==> config.mk <==
export PLATFORM = asap7
export DESIGN_NAME = multi_sum_acc
export DESIGN_NICKNAME = d
export VERILOG_FILES = /design/src/rtl/multi_sum_acc.sv
export SDC_FILE = /design/constraint.sdc
export NUM_CORES = 1
export LEC_CHECK = 0
export BUFFER_PORTS_ARGS = -buffer_cell BUFx2_ASAP7_75t_R
export CORE_MARGIN = 1.2
export CORE_UTILIZATION = 50
export CORNER = TC
export CTS_CLUSTER_DIAMETER = 15
export CTS_CLUSTER_SIZE = 28
export DETAILED_ROUTE_END_ITERATION = 8
export MAX_ROUTING_LAYER = M5
export PLACE_DENSITY = 0.73
export SYNTH_ARGS = -nofsm -noshare
export SYNTH_HDL_FRONTEND = slang
export SYNTH_SLANG_ARGS = --single-unit
==> constraint.sdc <==
# times in ps, capacitances in fF
create_clock -name clk -period 780 [get_ports clk]
set_input_delay 78 -clock clk [delete_from_list [all_inputs] [get_ports clk]]
set_output_delay 78 -clock clk [all_outputs]
set_load 2 [all_outputs]
==> src/rtl/multi_sum_acc.sv <==
// Sequential N_IN-word adder with bias for neuron pre-activation sums.
// One addition per cycle in a wide accumulator, then saturate/wrap to DATA_W.
module multi_sum_acc #(
  parameter int N_IN     = 4,
  parameter int DATA_W   = 32,
  parameter int SIGNED   = 1,
  parameter int SATURATE = 1
) (
  input  logic                   clk,
  input  logic                   reset,
  input  logic                   start,
  input  logic [N_IN*DATA_W-1:0] in_flat,
  input  logic [DATA_W-1:0]      bias,
  output logic                   busy,
  output logic                   done,
  output logic [DATA_W-1:0]      sum,
  output logic                   overflow
);

  localparam int ACC_W = DATA_W + $clog2(N_IN + 1);
  localparam int IDX_W = (N_IN > 1) ? $clog2(N_IN) : 1;
  localparam logic [IDX_W-1:0] LAST = IDX_W'(N_IN - 1);

  typedef enum logic [1:0] {IDLE, ACCUM, FINISH} state_t;

  state_t                    state_q, state_d;
  logic signed [ACC_W-1:0]   acc_q, acc_d;
  logic [IDX_W-1:0]          idx_q, idx_d;
  logic [DATA_W-1:0]         bank_q [N_IN];
  logic [DATA_W-1:0]         bank_d [N_IN];
  logic                      busy_q, busy_d;
  logic                      done_q, done_d;
  logic [DATA_W-1:0]         sum_q, sum_d;
  logic                      ovf_q, ovf_d;

  function automatic logic signed [ACC_W-1:0] ext(input logic [DATA_W-1:0] w);
    if (SIGNED != 0) return {{(ACC_W-DATA_W){w[DATA_W-1]}}, w};
    else             return {{(ACC_W-DATA_W){1'b0}}, w};
  endfunction

  // Signed: all bits from DATA_W-1 upward must agree; unsigned: no bits above DATA_W-1.
  function automatic logic out_of_range(input logic signed [ACC_W-1:0] a);
    if (SIGNED != 0) return !((&a[ACC_W-1:DATA_W-1]) || !(|a[ACC_W-1:DATA_W-1]));
    else             return |a[ACC_W-1:DATA_W];
  endfunction

  function automatic logic [DATA_W-1:0] sat(input logic signed [ACC_W-1:0] a);
    if ((SATURATE != 0) && out_of_range(a)) begin
      if (SIGNED != 0) return a[ACC_W-1] ? {1'b1, {(DATA_W-1){1'b0}}} : {1'b0, {(DATA_W-1){1'b1}}};
      else             return {DATA_W{1'b1}};
    end
    return a[DATA_W-1:0];
  endfunction

  always_comb begin
    state_d = state_q;
    acc_d   = acc_q;
    idx_d   = idx_q;
    bank_d  = bank_q;
    busy_d  = busy_q;
    done_d  = 1'b0;
    sum_d   = sum_q;
    ovf_d   = ovf_q;
    case (state_q)
      IDLE: begin
        if (start) begin
          for (int i = 0; i < N_IN; i++) bank_d[i] = in_flat[i*DATA_W +: DATA_W];
          acc_d   = ext(bias);
          idx_d   = '0;
          busy_d  = 1'b1;
          state_d = ACCUM;
        end
      end
      ACCUM: begin
        acc_d = acc_q + ext(bank_q[idx_q]);
        idx_d = idx_q + 1'b1;
        if (idx_q == LAST) state_d = FINISH;
      end
      FINISH: begin
        sum_d   = sat(acc_q);
        ovf_d   = out_of_range(acc_q);
        done_d  = 1'b1;
        busy_d  = 1'b0;
        state_d = IDLE;
      end
      default: state_d = IDLE;
    endcase
  end

  always_ff @(posedge clk or posedge reset) begin
    if (reset) begin
      state_q <= IDLE;
      acc_q   <= '0;
      idx_q   <= '0;
      for (int i = 0; i < N_IN; i++) bank_q[i] <= '0;
      busy_q  <= 1'b0;
      done_q  <= 1'b0;
      sum_q   <= '0;
      ovf_q   <= 1'b0;
    end else begin
      state_q <= state_d;
      acc_q   <= acc_d;
      idx_q   <= idx_d;
      for (int i = 0; i < N_IN; i++) bank_q[i] <= bank_d[i];
      busy_q  <= busy_d;
      done_q  <= done_d;
      sum_q   <= sum_d;
      ovf_q   <= ovf_d;
    end
  end

  assign busy     = busy_q;
  assign done     = done_q;
  assign sum      = sum_q;
  assign overflow = ovf_q;

endmodule
==> results.tsv, run 1 <==
stage	metric	value	unit
run_status	status	finished with violations	
run_status	failing checks	max-slew violations	
placed_design	Buffers on Ports	197	
floorplan	die height	22.6	µm
setup_path	WS Path Type	reg -> reg	
floorplan	Die Width	22.6	µm
grt	first-pass GRT wire length	7670	µm
layout	ant diodes	0	
clock_network	CTS Sinks	202	
floorplan	Core ar.	402	µm²
power_and_ir_drop	Worst VDD drop	0.00348	V
drt	M2 Wirelength	2060	µm
setup_path	crit start category	flip-flop	
grt	GR Overflow Total	0	
yosys	cells after synthesis	1465	
placed_design	hpwl dp	3860	µm
clock_network	clock buffer depth	3	
setup_path	crit end category	flip-flop	
layout	share of cells above drive strength 1	41.9	%
min_path	Tightest Hold Check Type	in -> reg	
placed_design	Placer Congestion	0.680	
floorplan	total die area	512	µm²
sta	FMAX	1600	MHz
setup_path	WP data arrival	711	ps
layout	fin nets	2066	
sta	final hold vios	0	
drt	Vias	15800	
yosys	synthesized area per cell	0.140	µm²
sta	crit share post-route	80.1	%
clock_network	clk root buf	BUFx4	
clock_network	CTS Buf Count	11	
sta	Tightest Pin Transition	403	ps
clock_network	clock slew at reported path FFs	38	ps
floorplan	initial core utilization	50.9	%
clock_network	CTS tree	done	
yosys	sequential area share after synthesis	37.4	%
power_and_ir_drop	Cell Pwr Density	11700	mW/mm²
drt	First-pass DRT Iterations	4	
drt	remaining antenna violation count	0	
floorplan	number of core rows	74	
yosys	post-synth top area cell	DFFASRHQNx1	
sta	RSZ-0062 raised after global routing	no	
placed_design	placed inst area	227	µm²
yosys	Netlist cell types	48	
setup_path	R2R Setup Slk	155	ps
grt	largest net degree at the start of global routing	133	
sta	Fin Setup TNS	0	ps
drt	DR WL M4	591	µm
drt	Wirelength per Cell	2.50	µm
clock_network	CTS resizes	0	
setup_path	CP Max Fanout	104	
yosys	YS warnings	1	
drt	detailed-route wire length	5130	µm
setup_path	WP data required	867	ps
grt	Total Routing Usage GR	15.3	%
grt	vias in the first global route	13800	
drt	residual DRC count	0	
layout	Area growth syn-to-layout	15.2	%
yosys	Main synth FF type	DFFASRHQNx1	
drt	DR iter-0 viols	406	
yosys	area of the mapped netlist	205	µm²
clock_network	worst skew pair latency	95	ps
power_and_ir_drop	Leak	155	nW
drt	vias per inst	7.73	
yosys	top post-synthesis cells by area	DFFASRHQNx1 (37%), OA21x2 (8.3%), NAND2x1 (7.2%), OA211x2 (4.8%), AO21x1 (3.2%)	
layout	FILL cells	2283	
sta	Pins Over Slew Limit	72	
clock_network	H-tree Lvls	1	
floorplan	num ports	198	
sta	clock skew	9.90	ps
drt	WL M3	2330	µm
sta	final-report setup violation count	0	
yosys	FFs w/ async S/R, synth	100	%
sta	Rel. slew slack	-26.0	%
yosys	post-synthesis register bit count	202	
sta	post-route minimum period	625	ps
run	max cap viols	0	
yosys	Synth top area share	37.4	%
layout	post-route cell area	236	µm²
clock_network	postcts setup bufs	0	
[registers in the layout, indices dropped and copies added (netlist names)]
register / cells
state_q: 2
sum: 32
done: 1
bank_q: 128
overflow: 1
busy: 1
acc_q: 35
idx_q: 2
[critical path, stage by stage (launching register included)]
cell and delay, ps:
DFFASRHQNx1 110, BUFx6f 50, NAND2x1 49, OA211x2 40
OR3x1 29, OA211x2 39, AND4x2 51, AO32x1 38
AOI21x1 15, OA211x2 39, AO221x1 31, AO222x2 39
[layout by cell type, fill, tap and decap left out, drive strengths merged, types with 3 or more instances in the layout]
| cell type | Yosys | layout |
|---|---|---|
| AND2 | 62 | 62 |
| OA22 | 3 | 3 |
| TIEHI | 1 | 202 |
| AOI22 | 11 | 11 |
| BUF | 83 | 317 |
| OA211 | 84 | 84 |
| OR3 | 50 | 50 |
| AO31 | 9 | 9 |
| XOR2 | 6 | 6 |
| AO22 | 5 | 5 |
| NAND3 | 10 | 10 |
| OAI21 | 23 | 23 |
| AOI211 | 17 | 17 |
| OR2 | 66 | 66 |
| AOI221 | 3 | 3 |
| XNOR2 | 27 | 27 |
| AND4 | 15 | 15 |
| NOR2 | 41 | 41 |
| NOR3 | 11 | 11 |
| AO221 | 44 | 44 |
| OA31 | 7 | 7 |
| AO211 | 24 | 24 |
| MAJ | 13 | 13 |
| OAI22 | 6 | 6 |
| AOI21 | 41 | 41 |
| AND3 | 30 | 30 |
| AO21 | 77 | 77 |
| DFFASRHQN | 202 | 202 |
| INV | 138 | 138 |
| AO32 | 6 | 6 |
| OA21 | 167 | 167 |
| NAND2 | 170 | 170 |
| OR4 | 6 | 6 |
[where the power goes]
part	internal, mW	switching [mW]	total [mW]
clock	0.0453	0.0977	0.143
sequential	0.538	0.124	0.661
combinational	0.961	1.00	1.96
[cell type report]
| class | instances | area (µm²) | area share, % |
|---|---|---|---|
| multi-input cells | 1041 | 115 | 48.7 |
| flip-flops and latches | 202 | 76.6 | 32.5 |
| repair buffers | 306 | 23.0 | 9.74 |
| tie cells | 202 | 8.84 | 3.75 |
| inverters | 138 | 6.12 | 2.60 |
| well taps | 148 | 4.32 | 1.83 |
| clock buffers | 11 | 1.71 | 0.723 |
| clock inverters | 1 | 0.437 | 0.185 |
[logic make-up after synthesis]
group                      synth area share (%)
adders and majority gates                 0.933
AOI/OAI and AO/OA                          31.8
DFF                                        37.4
and+or+nand+nor                            20.8
buffers and inverters                      6.45
other                                    0.0214
xor gates and xnor gates                   2.59
[Yosys cell counts, types with 2 or more instances]
| cell type | number |
|---|---|
| DFFASRHQNx1 | 202 |
| NAND2x1 | 169 |
| OA21x2 | 167 |
| INVx1 | 136 |
| OA211x2 | 84 |
| AO21x1 | 76 |
| OR2x2 | 66 |
| AND2x2 | 62 |
| BUFx2 | 62 |
| OR3x1 | 50 |
| AO221x1 | 44 |
| AOI21x1 | 41 |
| NOR2x1 | 41 |
| AND3x1 | 29 |
| XNOR2x2 | 27 |
| AO211x2 | 24 |
| OAI21x1 | 23 |
| AOI211x1 | 17 |
| AND4x1 | 13 |
| MAJx2 | 13 |
| AOI22x1 | 11 |
| NOR3x1 | 11 |
| BUFx3 | 10 |
| NAND3x1 | 10 |
| AO31x2 | 9 |
| OA31x2 | 7 |
| AO32x1 | 6 |
| OAI22x1 | 6 |
| OR4x1 | 6 |
| XOR2x2 | 6 |
| AO22x1 | 5 |
| BUFx6f | 5 |
| BUFx4f | 4 |
| AOI221x1 | 3 |
| OA22x2 | 3 |
| AND4x2 | 2 |
| BUFx12f | 2 |
| OA33x2 | 2 |
| OR5x1 | 2 |
[worst paths after layout]
kind,startpoint,endpoint,depth (start not counted)
setup / recovery,idx_q[1],acc_q[29],11
hold / removal,in_flat[107],bank_q[11],3
setup reg to reg,idx_q[1],acc_q[29],11
hold reg to reg,overflow,overflow,1
max in group asynchronous,reset,bank_q[82],3
min in group asynchronous,reset,acc_q[23],2
[routing by layer]
| layer | up-vias | share of wire (%) | track usage (%) |
|---|---|---|---|
| M7 | - | 0 | - |
| M6 | 0 | 0 | - |
| M5 | 0 | 2.8 | 2.25 |
| M4 | 134 | 12 | 2.94 |
| M3 | 1093 | 45 | 21.8 |
| M2 | 8793 | 40 | 30.8 |
| M1 | 5816 | - | - |
[repair_timing]
action                                 in CTS  in global routing
hold buffers                               10                 86
endpoints found under the hold margin      10                 86
setup endpoints to repair                   0                  0
[stage by stage]
stage                     instances  hold slack (ps)  worst slack, ps  power (mW)  utilization, %
after detailed placement       1941             58.7              169        2.61            56.3
after floorplan                1666             56.0              148        2.40               -
after global placement         1940             58.0              177        2.58            56.3
after CTS                      1963           0.0725              164        2.75            57.0
final                          2049            0.521              155        2.77            58.6
after global routing           2049           -0.911              144        2.87            58.6
Power figures use the tool's default switching activity.
==> run 2, diff against run 1 <==
clock period = 620 ps   (was 780 ps; I/O delays follow)
==> run 2 against run 1 <==
Compared with the run above:
- the flow now finishes without violations
- count of clock-buffer cells in the layout unchanged
- first-iteration DRC count is 30% higher
- global-route usage grew 0.091 points
- routed wire length rose by 1.4%
- worst hold slack better by 3.0 ps
- setup slack worse by 120 ps
- fmax grew 7.1%
- critical path type unchanged
- largest power group unchanged
- highest routed layer unchanged
==> results.tsv, run 2 (synthesized netlist as in run 1, its figures left out) <==
stage	metric	value	unit	change
layout	commonest non-fill, non-tap cells in the layout	BUFx2 (381), DFFASRHQNx1 (202), TIEHIx1 (202), NAND2x1 (169), OA21x2 (167)		
sta	Fin Setup TNS	0	ps	unchanged
min_path	Hold EP	bank_q[10]		
setup_path	CP cell instances	BUFx3 -> OA211x2 -> OAI21x1 -> FAx1 -> NOR2x1 -> AO221x1 -> AO32x1 -> OR3x1 -> AOI211x1 -> OR3x1 -> OA21x2 -> XNOR2x2 -> AOI21x1		
clock_network	clock buffer depth	3		unchanged
setup_path	r2r endpoint	acc_q[28]		
grt	GR Overflow Total	0		unchanged
drt	Vias	16300		+3.1%
sta	RSZ-0062 raised after global routing	no		
power_and_ir_drop	clock power share	5.1	%	about the same
drt	First-pass DRT Iterations	4		unchanged
grt	Total Routing Usage GR	15.4	%	+0.091 points
drt	residual DRC count	0		unchanged
placed_design	hpwl dp	3870	µm	about the same
drt	detailed-route wire length	5200	µm	+1.4%
grt	first-pass GRT wire length	7770	µm	+1.2%
setup_path	most frequent cell on the critical path	OR3x1		
layout	fin cells	2142		+4.5%
power_and_ir_drop	Combinational Power Share	71.0	%	about the same
floorplan	initial core utilization	50.9	%	unchanged
setup_path	R2R cell count	13		+2
floorplan	number of core rows	74		unchanged
setup_path	WP data required	691	ps	-176 ps
layout	commonest non-fill, non-tap cell in the layout	BUFx2		
layout	Area growth syn-to-layout	18.6	%	
floorplan	num ports	198		unchanged
sta	final hold vios	0		unchanged
power_and_ir_drop	Worst VDD drop	0.00452	V	+30%
power_and_ir_drop	Sw Ratio	44.1	%	-0.078 points
clock_network	CTS Buf Count	11		unchanged
setup_path	WP buf/inv	1		unchanged
grt	vias in the first global route	13900		+1.3%
layout	most flop-heavy register	bank_q		
min_path	hold depth	4		+1
setup_path	Slowest cell on crit path	DFFASRHQNx1		
sta	crit share post-route	94.0	%	+14 points
clock_network	CTS tree	done		
drt	DR iter-0 viols	528		+30%
sta	final-report setup violation count	0		unchanged
clock_network	worst skew pair latency	92	ps	-3 ps
placed_design	Buffers on Ports	197		unchanged
min_path	Tightest Hold Check Type	in -> reg		
placed_design	Placer Congestion	0.687		+1.0%
power_and_ir_drop	Power Internal	1.95	mW	+26%
setup_path	crit start category	flip-flop		
run	max cap viols	0		unchanged
setup_path	Crit path max-delay family	compound AO/OA/AOI/OAI gates		
clock_network	postcts setup bufs	0		unchanged
setup_path	WP data arrival	654	ps	-58 ps
sta	Pins Over Slew Limit	0		-100%
grt	largest net degree at the start of global routing	93		-30%
sta	FMAX	1720	MHz	+7.1%
floorplan	Core ar.	402	µm²	unchanged
min_path	hold_sp	in_flat[106]		
setup_path	R2R Setup Slk	37	ps	-118 ps
power_and_ir_drop	Design Power	3.49	mW	+26%
floorplan	die height	22.6	µm	unchanged
sta	Tightest Pin Transition	206	ps	-197 ps
setup_path	WS Path Type	reg -> reg		
drt	remaining antenna violation count	0		unchanged
layout	ant diodes	0		unchanged
clock_network	CTS Sinks	202		unchanged
setup_path	max incr delay on CP	103	ps	-7 ps
layout	FILL cells	2135		-6.5%
run_status	status	complete, no violations		
setup_path	worst reg2reg startpoint	idx_q[1]		
sta	Rel. slew slack	35.7	%	+62 points
setup_path	CP Max Fanout	16		-85%
layout	share of cells above drive strength 1	44.6	%	+2.7 points
power_and_ir_drop	Flop pwr share	23.9	%	about the same
clock_network	clock slew at reported path FFs	33	ps	-5 ps
setup_path	crit end category	flip-flop		
drt	vias per inst	7.62		-1.4%
power_and_ir_drop	Psw	1.54	mW	+26%
power_and_ir_drop	Cell Pwr Density	14400	mW/mm²	+23%
power_and_ir_drop	Leak	162	nW	+4.5%
clock_network	H-tree Lvls	1		unchanged
drt	Wirelength per Cell	2.43	µm	-3.0%
floorplan	Die Width	22.6	µm	unchanged
floorplan	total die area	512	µm²	unchanged
sta	clock skew	8.95	ps	-0.954 ps
clock_network	clk root buf	BUFx4		
layout	fin nets	2159		+4.5%
placed_design	# placed instances	1945		+0.21%
layout	max FFs per register	128		unchanged
sta	post-route minimum period	583	ps	-41.6 ps
## run 2: worst max path at each step
stage | startpoint | end | slack, ps | cells after the start
floorplan | reset | acc_q[0] | 4 | 1
global placement | idx_q[1] | acc_q[28] | 60 | 13
detailed placement | idx_q[1] | acc_q[28] | 49 | 13
finish | idx_q[1] | acc_q[28] | 37 | 13
global route | idx_q[1] | acc_q[24] | 28 | 13
CTS | idx_q[1] | acc_q[24] | 44 | 13
## run 2: stage by stage
step / utilization [%] / hold slack (ps) / area [µm²] / setup WS, ps
final: 60.3 / 3.54 / 243 / 37.0
after global routing: 60.3 / 0.0914 / 243 / 27.6
after CTS: 59.6 / 0.485 / 240 / 44.4
after detailed placement: 56.4 / 58.0 / 227 / 48.6
after global placement: 56.4 / 57.9 / 227 / 60.3
after floorplan: - / 56.0 / 213 / 4.26
## run 2: worst reg2reg max path, delay by kind of cell (launching register included)
kind | cells | stage delay [ps]
AND/OR/NAND/NOR | 3 | 108
buffers and inverters | 1 | 50
AO/OA/AOI/OAI | 7 | 204
adder cells (fa/ha/maj) | 1 | 62
flip-flops | 1 | 103
XOR/XNOR | 1 | 35
## run 2: timing repair
action	CTS	global route
resized for setup	0	0
setup endpoints to repair	0	0
hold buffers	145	39
endpoints found under the hold margin	140	39
## run 2: routing by layer
metal,global-route usage (%),up-vias,routed length [µm]
M1,-,6002,-
M2,31.4,9019,2100
M3,22.0,1155,2360
M4,2.65,145,603
M5,2.07,0,143
M6,-,0,0
M7,-,-,0
## run 2: layout make-up
class                   count  area (µm²)  area share, %
clock buffers              11        1.71          0.703
clock inverters             1       0.437          0.180
inverters                 138        6.12           2.52
multi-input cells        1041         115           47.3
flip-flops and latches    202        76.6           31.5
well taps                 148        4.32           1.78
tie cells                 202        8.84           3.64
repair buffers            399        29.9           12.3
## run 2: power groups by stage
stage / Clock, mW / Combinational, mW / Sequential (mW)
2_1_floorplan: 0 / 2.21 / 0.810
3_3_place_gp: 0 / 2.41 / 0.843
3_5_place_dp: 0 / 2.44 / 0.846
4_1_cts: 0.182 / 2.46 / 0.832
5_1_grt: 0.192 / 2.58 / 0.845
6_report: 0.180 / 2.48 / 0.834
